**config.mk**
```make
export PLATFORM = asap7
export DESIGN_NAME = mux2_rr_arbiter
export DESIGN_NICKNAME = d
export VERILOG_FILES = /design/src/rtl/mux_arb_pkg.sv /design/src/rtl/mux2_bus.sv /design/src/rtl/mux2_rr_arbiter.sv
export SDC_FILE = /design/constraint.sdc
export NUM_CORES = 1
export LEC_CHECK = 0
export BUFFER_PORTS_ARGS = -buffer_cell BUFx2_ASAP7_75t_R
export CAP_MARGIN = 30
export CORE_MARGIN = 1.2
export CORE_UTILIZATION = 35
export CORNER = BC
export DETAILED_ROUTE_END_ITERATION = 8
export PLACE_DENSITY_LB_ADDON = 0.05
export SYNTH_ARGS = -nofsm -noshare
export SYNTH_HDL_FRONTEND = slang
export SYNTH_SLANG_ARGS = --single-unit
```
**constraint.sdc**
```tcl
# times in ps, capacitances in fF
create_clock -name clk -period 340 [get_ports clk]
set_clock_uncertainty 10 [all_clocks]
set_input_delay 68 -clock clk [delete_from_list [all_inputs] [get_ports clk]]
set_output_delay 68 -clock clk [all_outputs]
set_load 10 [all_outputs]
```
**src/rtl/mux_arb_pkg.sv**
```systemverilog
// Shared state encoding and source identifiers for the two-requester bus arbiter.
package mux_arb_pkg;

   typedef enum logic [1:0] {
      IDLE  = 2'd0,
      OWN_A = 2'd1,
      OWN_B = 2'd2
   } arb_state_t;

   localparam logic SRC_A = 1'b0;
   localparam logic SRC_B = 1'b1;

endpackage

```
**src/rtl/mux2_bus.sv**
```systemverilog
// W-bit 2:1 bus mux carrying beat data and the last flag together.
module mux2_bus #(
   parameter int W = 4
) (
   input  logic [W-1:0] a_data,
   input  logic         a_last,
   input  logic [W-1:0] b_data,
   input  logic         b_last,
   input  logic         s,
   output logic [W-1:0] y_data,
   output logic         y_last
);

   assign y_data = s ? b_data : a_data;
   assign y_last = s ? b_last : a_last;

endmodule

```
**src/rtl/mux2_rr_arbiter.sv**
```systemverilog
// Round-robin packet arbiter owning the select of a shared 2:1 bus mux,
// with a per-grant beat cap so one requester cannot starve the other.
//
// state | meaning
// IDLE  | no grant held, no transfer, all readys low
// OWN_A | requester A owns the mux (sel=0), A beats pass to y
// OWN_B | requester B owns the mux (sel=1), B beats pass to y
module mux2_rr_arbiter
   import mux_arb_pkg::*;
#(
   parameter int W         = 4,
   parameter int MAX_BEATS = 8
) (
   input  logic         clk,
   input  logic         rst,
   input  logic         a_valid,
   input  logic [W-1:0] a_data,
   input  logic         a_last,
   output logic         a_ready,
   input  logic         b_valid,
   input  logic [W-1:0] b_data,
   input  logic         b_last,
   output logic         b_ready,
   output logic         y_valid,
   output logic [W-1:0] y_data,
   output logic         y_last,
   input  logic         y_ready,
   output logic         sel,
   output logic         busy
);

   localparam int CW = $clog2(MAX_BEATS + 1);
   localparam logic [CW-1:0] CNT_TOP = CW'(MAX_BEATS - 1);

   arb_state_t    state_q, state_d;
   logic          sel_q, sel_d;
   logic          last_winner_q, last_winner_d;
   logic [CW-1:0] beat_cnt_q, beat_cnt_d;

   logic [W-1:0]  mux_data;
   logic          mux_last;

   mux2_bus #(.W(W)) u_mux (
      .a_data (a_data),
      .a_last (a_last),
      .b_data (b_data),
      .b_last (b_last),
      .s      (sel_q),
      .y_data (mux_data),
      .y_last (mux_last)
   );

   always_ff @(posedge clk) begin
      if (rst) begin
         state_q       <= IDLE;
         sel_q         <= SRC_A;
         last_winner_q <= SRC_B;
         beat_cnt_q    <= '0;
      end else begin
         state_q       <= state_d;
         sel_q         <= sel_d;
         last_winner_q <= last_winner_d;
         beat_cnt_q    <= beat_cnt_d;
      end
   end

   // A release hands straight to the other side when it is waiting, so grants are back-to-back.
   always_comb begin
      state_d       = state_q;
      sel_d         = sel_q;
      last_winner_d = last_winner_q;
      beat_cnt_d    = beat_cnt_q;
      unique case (state_q)
         IDLE: begin
            if (a_valid && (!b_valid || last_winner_q == SRC_B)) begin
               state_d = OWN_A;
               sel_d   = SRC_A;
            end else if (b_valid) begin
               state_d = OWN_B;
               sel_d   = SRC_B;
            end
         end
         OWN_A: begin
            if (a_valid && y_ready) begin
               if (a_last || beat_cnt_q == CNT_TOP) begin
                  last_winner_d = SRC_A;
                  beat_cnt_d    = '0;
                  if (b_valid) begin
                     state_d = OWN_B;
                     sel_d   = SRC_B;
                  end else begin
                     state_d = IDLE;
                  end
               end else begin
                  beat_cnt_d = beat_cnt_q + CW'(1);
               end
            end
         end
         OWN_B: begin
            if (b_valid && y_ready) begin
               if (b_last || beat_cnt_q == CNT_TOP) begin
                  last_winner_d = SRC_B;
                  beat_cnt_d    = '0;
                  if (a_valid) begin
                     state_d = OWN_A;
                     sel_d   = SRC_A;
                  end else begin
                     state_d = IDLE;
                  end
               end else begin
                  beat_cnt_d = beat_cnt_q + CW'(1);
               end
            end
         end
         default: state_d = IDLE;
      endcase
   end

   always_comb begin
      y_valid = 1'b0;
      y_last  = 1'b0;
      a_ready = 1'b0;
      b_ready = 1'b0;
      busy    = (state_q != IDLE);
      sel     = sel_q;
      y_data  = mux_data;
      unique case (state_q)
         OWN_A: begin
            y_valid = a_valid;
            y_last  = mux_last;
            a_ready = y_ready;
         end
         OWN_B: begin
            y_valid = b_valid;
            y_last  = mux_last;
            b_ready = y_ready;
         end
         default: ;
      endcase
   end

endmodule

```
### Word level (Yosys, flattened, before mapping)

Cells that the tools add are included.

* flip-flop bits (word level): 8
* bits of input ports: 15
* output and inout bits: 10
* logic and storage cells: 63

* $add $sub $neg: 1
* equality and inequality tests: 9
* muxes and demuxes: 33
* reductions and logical operators: 16

Operator list (count)
* 2-to-1 mux 4 bit: 5
* 2-to-1 mux 1 bit: 16
* 2-to-1 mux 2 bit: 7
* inequality test 2 bit, second input constant: 5
* AND reduction 5 bit: 2
* case mux 4 bit (2 select lines): 1
* case mux 2 bit (3 select lines): 1
* AND reduction 6 bit: 1
* adder 4 x 1 -> 4 bit, second input constant: 1
* == test 4 x 3 -> 1 bit, second input constant: 1
* case mux 1 bit (2 select lines): 2
* nonzero test 2 bit: 2
* logical AND 1 bit: 3
* logical OR 1 bit: 3
* inequality test 3 bit, second input constant: 1
* case mux 1 bit (3 select lines): 1
* AND reduction 3 bit: 1
* nonzero test 3 bit: 1
* == test 2 x 1 -> 1 bit, second input constant: 1
* == test 2 bit, second input constant: 1
* zero test 2 bit: 1
* OR reduction 2 bit: 1
* zero test 1 bit: 1

### Depth between registers and ports, before layout

Gate-level depths: netlist of the first run.

* depth in word-level cells: 5
* gate-level depth with buffers: 6
* mapped depth without buffers: 5

### Hierarchy

From an unflattened synthesis of the first run, not the netlist that was laid out.

* cells, all modules: 83
* area, all modules: 9.871 um^2

Modules (own cells, without submodules)
* mux2_rr_arbiter: instances 1, cells an instance 72, area each 8.865 um^2, sequential area each 2.333 um^2
* mux2_bus: instances 1, cells an instance 11, area each 1.006 um^2, sequential area each 0.000 um^2

### Worst setup path before layout of the first run

OpenSTA, ideal clock, no wires.

* path kind: register to output
* start: register sel_q (netlist: sel)
* end: output port y_last
* data arrival time: 140.6 ps
* data required time: 262.0 ps
* path slack: 121.4 ps
* stages on the path, launching flop included: 4
* path buffers: 0
* cell sequence: DFFHQNx1 INVx1 AO21x1 OA21x2

* word-level cells in the longest chain between the ends: 2

RTL lines
* start, declared: line mux2_rr_arbiter.sv:36 `logic sel_q, sel_d;`
* start signal, assigned: line mux2_rr_arbiter.sv:61 `sel_q <= sel_d;`
* 2-to-1 mux 1 bit: line mux2_bus.sv:15 `assign y_last = s ? b_last : a_last;`
* 2-to-1 mux 1 bit: line mux2_rr_arbiter.sv:127 `unique case (state_q)`
* end, declared: line mux2_rr_arbiter.sv:26 `output logic y_last,`

No other way between the ends.

### Final worst setup path of the first run

* start: register state_q[0]
* end: output port y_valid

* word-level cells in the longest chain between the ends: 2
* elaborated cells on any way between the ends: 3
* classes of those cells: eq/ne (2); mux (1)

RTL lines
* start, declared: line mux2_rr_arbiter.sv:35 `arb_state_t state_q, state_d;`
* start signal, assigned: line mux2_rr_arbiter.sv:60 `state_q <= state_d;`
* == test 2 bit or == test 2 x 1 -> 1 bit (tied branches): line mux2_rr_arbiter.sv:127
* case mux 1 bit (2 select lines) (*): line mux2_rr_arbiter.sv:127
* end, declared: line mux2_rr_arbiter.sv:24 `output logic y_valid,`

Every way passes the cells marked *; elsewhere a longest branch is shown, timed or not.

==> impl_metrics.json, run 1 <==
{
  "status": "finished, final reports clean",
  "layout_commonest_cell": "BUFx2",
  "io_pins": 25,
  "overflow": 0,
  "rows": 18,
  "slowest_delay_ps": 64,
  "routabilityCongestion": 0.470,
  "whs_path_depth": 1,
  "slowest_stage": "DFFHQNx1",
  "setup_viol": 0,
  "synth_area_um2": 9.33,
  "finalHoldViolCount": 0,
  "worstPathArrival_ps": 179,
  "ctsResizeCount": 0,
  "ctsLongestPathBuffers": 2,
  "routed-via-count": 786,
  "worst_pin_slew_ps": 77.3,
  "yosysWarnings": 1,
  "wl_m4_um": 19,
  "synth_compound_area_frac": 0.325,
  "cts_max_level": 1,
  "cts_tree": "built",
  "crit_type": "flip-flop to output port",
  "fmax_ghz": 3.89,
  "final_nets": 123,
  "yosysUniqueCellTypes": 26,
  "worstPathMaxFanout": 9,
  "via_per_inst": 5.54,
  "drt-total-wl_um": 194,
  "path_clk_slew_ps": 10,
  "use_m3": 0.0685,
  "grt_pass1_wl_um": 334,
  "drive_gt1_frac": 0.443,
  "reg2reg_depth": 5,
  "fin_setup_tns_ps": 0,
  "postSynthCellCount": 81,
  "synthAdderAreaFrac": 0,
  "root_buffer": "BUFx2",
  "cp-start-kind": "flip-flop",
  "synth.net_count": 96,
  "drt_first_pass_iters": 2,
  "ir_drop_mv": 5.92,
  "initial_core_util": 0.378,
  "m2_usage": 0.106,
  "slew_headroom": 0.758,
  "dpl.hpwl_um": 162,
  "grtUsagem4": 0.0263,
  "wl_m3_um": 81,
  "dpl_cell_area_um2": 11.8,
  "cts_hold_buffers": 0,
  "grt_pass1_vias": 772,
  "route.detailed.drc": 0,
  "die_w_um": 7.56,
  "synth_xor_xnor_area_share": 0,
  "grt_usage": 0.0444,
  "power_density_mw_per_mm2": 20400,
  "cts.sinks": 8,
  "synth_comb_area_leader": "simple AND/OR/NAND/NOR gates",
  "drt_iter0_markers": 15,
  "wl_per_cell_um": 1.37,
  "p_leak_nw": 7.21,
  "cts_buffers": 3,
  "grt_max_degree": 10,
  "rsz0062_at_grt": "no",
  "seq_area_frac_synth": 0.250,
  "cp.required_ps": 262,
  "design.core.area_um2": 24.7,
  "ys_ff_latch": 8,
  "crit_chain": "INVx4, OR3x1, NAND2x1, BUFx2",
  "grt_busiest_layer": "M2",
  "fillers": 157,
  "wl_m2_um": 82,
  "final_cell_mix": "BUFx2 (27), AO21x1 (10), INVx1 (9)",
  "insertion_delay_ps": 28,
  "final-max-slew-violation-count": 0,
  "cp-end-kind": "output port",
  "fin_crit_ps": 257,
  "die_y_um": 7.56,
  "ant_nets": 0,
  "yosys.area_share.simple": 0.330,
  "maxCapViolCount": 0,
  "areaGrowthSynthToFinish_pct": 29.2,
  "hold_class": "flip-flop to flip-flop",
  "antenna_cells": 0,
  "die_area_um2": 57.2,
  "finalCritPeriodShare": 0.757,
  "post-cts-setup-buffers": 0,
  "final_area_um2": 12.1,
  "avgSynthCellArea_um2": 0.115,
  "port_buffers": 24
}
==> registers in the layout, indices dropped and copies added, names as in the netlist <==
signal	flops
beat_cnt_q	4
state_q	2
last_winner_q	1
sel	1
==> path summary, 6_finish.rpt <==
check,from,endpoint,slack (ps)
max reg2reg,state_q[1]$_SDFFE_PP0P_,last_winner_q$_SDFFE_PP1P_,144
min reg2reg,beat_cnt_q[3]$_SDFFE_PP0P_,beat_cnt_q[3]$_SDFFE_PP0P_,26
min,beat_cnt_q[3]$_SDFFE_PP0P_,beat_cnt_q[3]$_SDFFE_PP0P_,26
max,state_q[0]$_SDFFE_PP0P_,y_valid,83
==> critical path: cells and delay by family (launching register included) <==
kind	cells	cell delay, ps
DFF	1	64
and+or+nand+nor	2	43
buffers and inverters	2	42
==> Yosys cell counts <==
cell,n,share of area
OR5x1,1,0.012
AO33x2,1,0.016
OR4x1,1,0.011
AOI21x1,4,0.050
AO21x1,10,0.094
AO22x2,1,0.016
OA211x2,4,0.050
NAND2x1,6,0.056
BUFx6f,2,0.031
AOI221x1,1,0.022
AND2x2,6,0.056
OR3x2,1,0.011
AND3x1,6,0.056
AO32x1,1,0.012
NOR2x1,3,0.028
INVx4,1,0.0094
AOI211x1,1,0.019
AND4x1,1,0.011
AND2x4,2,0.031
OA21x2,2,0.022
OR2x2,1,0.0094
INVx6,1,0.012
OR3x1,5,0.047
OAI21x1,2,0.025
DFFHQNx1,8,0.25
INVx1,9,0.042
==> kinds of logic (layout without fill, tap and decap cells) <==
group	Yosys count	count (layout)
and+or+nand+nor	33	33
AOI/OAI and AO/OA	27	27
DFF	8	8
buffers and inverters	13	38
==> area by class of cell <==
class	count	area, µm²	area share
Clock buffer	3	0.219	0.0181
Inverter	11	0.598	0.0496
Multi-Input combinational cell	60	6.11	0.507
Sequential cell	8	2.33	0.193
Tap cell	36	1.05	0.0871
Timing Repair Buffer	24	1.75	0.145
==> metal layers <==
layer	part of all wire	vias up
M5	0.057	0
M6	0	0
M7	0	-
M2	0.42	395
M1	-	339
M4	0.098	13
M3	0.42	39
==> through the flow <==
stage	hold slack [ps]	std cells	worst slack, ps	util	power [mW]
floorplan	24.8	81	121	-	0.204
global placement	26.9	139	103	0.480	0.225
detailed placement	26.4	139	103	0.480	0.224
CTS	27.2	142	82.6	0.489	0.247
global route	29.8	142	74.3	0.489	0.256
finish	26.5	142	82.6	0.489	0.246
==> power by group <==
group          total (mW)  leakage, nW  switching [mW]  internal, mW
combinational       0.157         5.80          0.0955        0.0613
sequential         0.0654         1.27          0.0172        0.0483
clock              0.0236        0.130          0.0118        0.0118
total               0.246         7.21           0.124         0.121
(Power assumes the default switching activity.)
==> inputs of run 2 (changes only) <==
--- a/config.mk
+++ b/config.mk
@@ -5,8 +5,10 @@
 export SDC_FILE = /design/constraint.sdc
 export NUM_CORES = 1
 export LEC_CHECK = 0
+export ABC_AREA = 1
 export BUFFER_PORTS_ARGS = -buffer_cell BUFx2_ASAP7_75t_R
 export CAP_MARGIN = 30
+export CORE_ASPECT_RATIO = 0.6
 export CORE_MARGIN = 1.2
 export CORE_UTILIZATION = 35
 export CORNER = BC
==> constraint.sdc (replaced) <==
# times in ps, capacitances in fF
create_clock -name clk -period 231 [get_ports clk]
set_clock_uncertainty 10 [all_clocks]
set_input_delay 46.2 -clock clk [delete_from_list [all_inputs] [get_ports clk]]
set_output_delay 46.2 -clock clk [all_outputs]
set_load 10 [all_outputs]
==> run 2 against run 1 <==
Against the previous run: non-clock buffer count grew 6; synthesized cell count grew 16%; combinational power grew to 2.8 times the previous value; critical path type unchanged; critical endpoint is now y_last.
==> impl_metrics.json, run 2 <==
{
  "status": "finished, final reports clean",
  "yosysTopAreaCell": "DFFHQNx1",
  "initial_core_util": 0.381,
  "total_power_uw": 573,
  "fin_crit_ps": 224,
  "grt_pass1_vias": 866,
  "layout_commonest_cell": "BUFx2",
  "final-instance-count-excl-fill": 155,
  "synth.net_count": 109,
  "yosysUniqueCellTypes": 21,
  "rsz0062_at_grt": "yes",
  "fin_setup_tns_ps": 0,
  "cp.required_ps": 175,
  "yosysWarnings": 1,
  "rows": 15,
  "cp-start-kind": "flip-flop",
  "dp_cells": 148,
  "insertion_delay_ps": 28,
  "ys_ff_latch": 8,
  "postSynthCellCount": 94,
  "die_w_um": 9.67,
  "path_clk_slew_ps": 12,
  "routabilityCongestion": 0.513,
  "maxCapViolCount": 0,
  "power_density_mw_per_mm2": 39700,
  "crit_path_end": "y_last",
  "worstPathMaxFanout": 4,
  "grt_usage": 0.0484,
  "synth_async_sr_flop_share": 0,
  "r2r_start": "state_q[1]$_SDFFE_PP0P_",
  "worstSetupStartpoint": "state_q[1]$_SDFFE_PP0P_",
  "dpl.hpwl_um": 197,
  "finalHoldViolCount": 0,
  "drt-total-wl_um": 231,
  "cts_buffers": 3,
  "worstPathArrival_ps": 168,
  "avgSynthCellArea_um2": 0.118,
  "setup_viol": 0,
  "reg2reg_depth": 8,
  "reg.largest.list": "beat_cnt_q: 4 flops, state_q: 2 flops",
  "largest_reg_flops": 4,
  "routed-via-count": 906,
  "route.detailed.drc": 0,
  "drt_first_pass_iters": 2,
  "die_area_um2": 65.4,
  "final-max-slew-violation-count": 0,
  "die_y_um": 6.76,
  "grt_max_degree": 9,
  "wl_per_cell_um": 1.49,
  "max_flop_register": "beat_cnt_q",
  "p_leak_nw": 9.16,
  "antenna_cells": 0,
  "design.core.area_um2": 29.1,
  "r2r_end": "last_winner_q$_SDFFE_PP1P_",
  "synth_common_cells": "INVx1 (12), NAND2x1 (10), AOI21x1 (9)",
  "synthMostInstantiatedCell": "INVx1",
  "ir_drop_mv": 5.37,
  "grt_pass1_wl_um": 383,
  "fmax_ghz": 4.46,
  "cts_max_level": 1,
  "crit_type": "flip-flop to output port",
  "slew_headroom": 0.843,
  "seq_area_frac_synth": 0.210,
  "io_pins": 25,
  "via_per_inst": 5.85,
  "hold_class": "input pin to flip-flop",
  "r2r_setup_slack_ps": 45,
  "synth_area_um2": 11.1,
  "final_cell_mix": "BUFx2 (25), INVx1 (11), NAND2x1 (10)",
  "finalCritPeriodShare": 0.971,
  "synth_top_flop_cell": "DFFHQNx1",
  "ctsLongestPathBuffers": 2,
  "cts_tree": "built",
  "drive_gt1_frac": 0.472,
  "cts.sinks": 8,
  "areaGrowthSynthToFinish_pct": 30.2,
  "synthTopCellsByArea": "DFFHQNx1 (21%), AOI21x1 (9.5%), NAND2x1 (7.9%)",
  "fillers": 166,
  "drt_iter0_markers": 6,
  "synth_top_area_frac": 0.210,
  "root_buffer": "BUFx2",
  "port_buffers": 24,
  "overflow": 0,
  "final_nets": 142,
  "worst_pin_slew_ps": 50.4,
  "ant_nets": 0,
  "cp-end-kind": "output port"
}
## run 2: cell count changes in the layout (fill, tap and decap cells not counted), moves of 5 or more
| cell | delta |
|---|---|
| NAND2x2 | +5 |
| OAI21x1 | +5 |
| AOI21x1 | +5 |
| NAND3x1 | +5 |
| OR3x1 | -5 |
| BUFx3 | +7 |
## run 2: repair_timing
| action | CTS | global route |
|---|---|---|
| cloned | 0 | 0 |
| pin swaps | 0 | 0 |
| setup buffers | 4 | 0 |
| hold buffers | 0 | 0 |
| gates resized for setup | 3 | 2 |
| setup endpoints to repair | 2 | 2 |
## run 2: worst min path at each step
stage	slack [ps]	cells after the start	end	start
global placement	28	1	beat_cnt_q[3]$_SDFFE_PP0P_	beat_cnt_q[3]$_SDFFE_PP0P_
detailed placement	27	1	beat_cnt_q[3]$_SDFFE_PP0P_	beat_cnt_q[3]$_SDFFE_PP0P_
floorplan	26	1	beat_cnt_q[3]$_SDFFE_PP0P_	beat_cnt_q[3]$_SDFFE_PP0P_
global route	24	2	beat_cnt_q[2]$_SDFFE_PP0P_	rst
CTS	24	2	beat_cnt_q[2]$_SDFFE_PP0P_	rst
finish	24	2	beat_cnt_q[2]$_SDFFE_PP0P_	rst
## run 2: where the power goes
| group | leakage (nW) | internal [mW] | switching (mW) |
|---|---|---|---|
| combinational | 7.67 | 0.153 | 0.279 |
| sequential | 1.36 | 0.0826 | 0.0236 |
| clock | 0.130 | 0.0174 | 0.0182 |
| total | 9.16 | 0.253 | 0.321 |
## run 2: stage by stage
stage | util | hold slack, ps | worst slack (ps) | cell area (µm²)
after floorplan | - | 26.1 | 20.9 | 11.1
after global placement | 0.473 | 27.8 | 20.2 | 13.7
after detailed placement | 0.473 | 27.5 | 17.8 | 13.7
after CTS | 0.496 | 23.9 | 0.473 | 14.4
after global routing | 0.497 | 23.8 | -1.39 | 14.4
final | 0.497 | 24.3 | 6.66 | 14.4
## run 2: final cells by class
type,instances,area (µm²),area share
well taps,30,0.875,0.0605
flip-flops and latches,8,2.36,0.163
clock buffers,3,0.219,0.0151
multi-input cells,70,7.92,0.548
inverters,14,0.714,0.0494
repair buffers,30,2.36,0.163
## run 2: critical path: stages, from the launching register on
cell and delay [ps]:
DFFHQNx2 48, BUFx6f 18, NOR2x2 8, NOR2x1 16, INVx2 13, AND2x2 16, BUFx3 20
## run 2: cells by family after synthesis
| kind of cell | after synthesis | share of synthesized area |
|---|---|---|
| buffers and inverters | 16 | 0.0762 |
| XOR/XNOR | 2 | 0.0289 |
| AND/OR/NAND/NOR | 35 | 0.351 |
| AO/OA/AOI/OAI | 33 | 0.334 |
| flip-flops | 8 | 0.210 |
## run 2: per-layer routing
metal,up-vias,global-route usage,wire [µm],part of all wire
M4,12,0.0263,25,0.11
M2,471,0.118,109,0.47
M3,50,0.0768,85,0.37
M5,0,0.0161,11,0.048
M1,373,-,-,-
M7,-,0,0,0
M6,0,0,0,0
==> inputs of run 3 (changes only) <==
--- a/config.mk
+++ b/config.mk
@@ -6,13 +6,14 @@
 export NUM_CORES = 1
 export LEC_CHECK = 0
 export ABC_AREA = 1
-export BUFFER_PORTS_ARGS = -buffer_cell BUFx2_ASAP7_75t_R
 export CAP_MARGIN = 30
 export CORE_ASPECT_RATIO = 0.6
 export CORE_MARGIN = 1.2
 export CORE_UTILIZATION = 35
 export CORNER = BC
+export CTS_CLUSTER_SIZE = 16
 export DETAILED_ROUTE_END_ITERATION = 8
+export DONT_BUFFER_PORTS = 1
 export PLACE_DENSITY_LB_ADDON = 0.05
 export SYNTH_ARGS = -nofsm -noshare
 export SYNTH_HDL_FRONTEND = slang
==> constraint.sdc (replaced) <==
# times in ps, capacitances in fF
create_clock -name clk -period 185 [get_ports clk]
set_clock_uncertainty 10 [all_clocks]
set_input_delay 37 -clock clk [delete_from_list [all_inputs] [get_ports clk]]
set_output_delay 37 -clock clk [all_outputs]
set_load 10 [all_outputs]
==> run 3 against run 2 <==
Against the previous run: the flow now finishes with violations (setup timing); cell area rose by 4.8%; setup slack got worse by 16 ps; global-route usage rose by 0.13 points; first-iteration DRC count fell by 83%; total power rose by 47%; hold slack got worse by 21 ps; sequential cell count did not move; combinational power rose by 52%; clock-buffer cell count rose by 1; critical path type unchanged; critical endpoint unchanged; largest cell class unchanged.
==> impl_metrics.json, run 3 (synthesis results as in run 2) <==
{
  "status": "finished, violations left",
  "violations": "setup timing",
  "routabilityCongestion": 0.503,
  "hp-start": "rst",
  "r2r_setup_slack_ps": -5,
  "routed-via-count": 916,
  "die_y_um": 6.76,
  "areaGrowthSynthToFinish_pct": 36.5,
  "worst_pin_slew_ps": 37.9,
  "wl_m2_um": 105,
  "worstSetupStartpoint": "state_q[1]$_SDFFE_PP0P_",
  "die_w_um": 9.67,
  "final-max-slew-violation-count": 0,
  "worstPathArrival_ps": 147,
  "wl_per_cell_um": 1.56,
  "root_buffer": "BUFx2",
  "crit_path_end": "y_last",
  "wl_m4_um": 30,
  "layout_commonest_cell": "BUFx3",
  "drt_first_pass_iters": 2,
  "reg.largest.list": "beat_cnt_q: 4 flops, state_q: 2 flops",
  "setup_viol": 6,
  "drt_iter0_markers": 1,
  "grt_usage": 0.0497,
  "maxCapViolCount": 0,
  "drt-total-wl_um": 236,
  "overflow": 0,
  "ir_drop_mv": 6.88,
  "multiInputGateArea_um2": 8.11,
  "grt_pass1_wl_um": 388,
  "worstPathMaxFanout": 4,
  "crit_chain": "BUFx6f, NOR2x2, NOR2x2, INVx2, AND2x4",
  "finalHoldViolCount": 0,
  "crit_type": "flip-flop to output port",
  "cts.sinks": 8,
  "fin_crit_ps": 194,
  "power_density_mw_per_mm2": 55700,
  "cp.required_ps": 138,
  "path_clk_slew_ps": 14,
  "slowest_delay_ps": 50,
  "slew_headroom": 0.882,
  "initial_core_util": 0.381,
  "fin_setup_tns_ps": -34.3,
  "grt_pass1_vias": 850,
  "die_area_um2": 65.4,
  "grt_max_degree": 9,
  "register_area_um2": 2.38,
  "timing.final.ws_setup_ps": -9.32,
  "final_cell_mix": "BUFx3 (14), INVx1 (10), BUFx6f (10)",
  "cts_buffers": 3,
  "dp_slack_ps": 5.28,
  "cts_max_level": 1,
  "fmax_ghz": 5.15,
  "io_pins": 25,
  "rsz0062_at_grt": "yes",
  "p_leak_nw": 10.6,
  "path_common_cell": "NOR2x2",
  "ant_nets": 0,
  "final_nets": 137,
  "ctsLongestPathBuffers": 2,
  "insertion_delay_ps": 29,
  "finalCritPeriodShare": 1.05,
  "max_flop_register": "beat_cnt_q",
  "fillers": 163,
  "cp-end-kind": "output port",
  "largest_reg_flops": 4,
  "cp-start-kind": "flip-flop",
  "port_buffers": 0,
  "drive_gt1_frac": 0.496,
  "hold_class": "input pin to flip-flop",
  "r2r_end": "last_winner_q$_SDFFE_PP1P_",
  "design.core.area_um2": 29.1,
  "r2r_start": "state_q[1]$_SDFFE_PP0P_",
  "via_per_inst": 6.07,
  "antenna_cells": 0,
  "rows": 15,
  "slowest_stage": "DFFHQNx2",
  "reg2reg_depth": 8,
  "wl_m3_um": 84,
  "route.detailed.drc": 0,
  "cts_tree": "built",
  "dpl.hpwl_um": 196
}
==> run 3: cell count changes in the layout (fill, tap and decap cells not counted), sizes merged <==
cell / before / now
BUF: 33 / 29
==> run 3: metal layers <==
metal | global-route usage | share of wire | vias up
M1 | - | - | 364
M6 | 0 | 0 | 0
M7 | 0 | 0 | -
M2 | 0.119 | 0.44 | 474
M3 | 0.0762 | 0.36 | 61
M5 | 0.0238 | 0.064 | 0
M4 | 0.0257 | 0.13 | 17
==> run 3: area by class of cell <==
| cell class | count | share of cell area |
|---|---|---|
| repair buffers | 25 | 0.182 |
| multi-input cells | 70 | 0.535 |
| inverters | 14 | 0.0491 |
| clock buffers | 4 | 0.0192 |
| flip-flops and latches | 8 | 0.157 |
| well taps | 30 | 0.0577 |
==> run 3: worst min path at each step <==
| stage | end | slack, ps | depth (start not counted) |
|---|---|---|---|
| after floorplan | beat_cnt_q[3]$_SDFFE_PP0P_ | 26 | 1 |
| after global placement | beat_cnt_q[1]$_SDFFE_PP0P_ | 23 | 1 |
| after detailed placement | beat_cnt_q[1]$_SDFFE_PP0P_ | 23 | 1 |
| after CTS | beat_cnt_q[0]$_SDFFE_PP0P_ | 2 | 3 |
| after global routing | beat_cnt_q[0]$_SDFFE_PP0P_ | 3 | 3 |
| final | beat_cnt_q[0]$_SDFFE_PP0P_ | 3 | 3 |
==> run 3: through the flow <==
step	utilization	hold slack [ps]	instance area (µm²)	power, mW	cells
5_1_grt	0.521	2.60	15.1	0.875	151
3_5_place_dp	0.468	22.9	13.6	0.713	138
6_report	0.521	3.10	15.1	0.843	151
4_1_cts	0.507	2.21	14.8	0.815	148
3_3_place_gp	0.468	22.6	13.6	0.714	138
2_1_floorplan	-	26.1	11.2	0.530	94
==> run 3: repair_timing <==
action	in CTS	in global routing
resized for setup	11	3
hold buffers	1	0
hold endpoints to repair	6	0
setup endpoints to repair	9	14
setup buffers	5	3
pin swaps	5	7
==> run 3: critical path, delay by kind of cell (launching register included) <==
kind                   cells  cell delay [ps]
and+or+nand+nor            3               41
DFF                        1               50
buffers and inverters      2               26
==> run 3: where the power goes <==
part	leakage [nW]	internal (mW)	switching, mW
logic	8.99	0.281	0.377
registers	1.40	0.104	0.0283
clock network	0.174	0.0286	0.0253
total	10.6	0.413	0.430
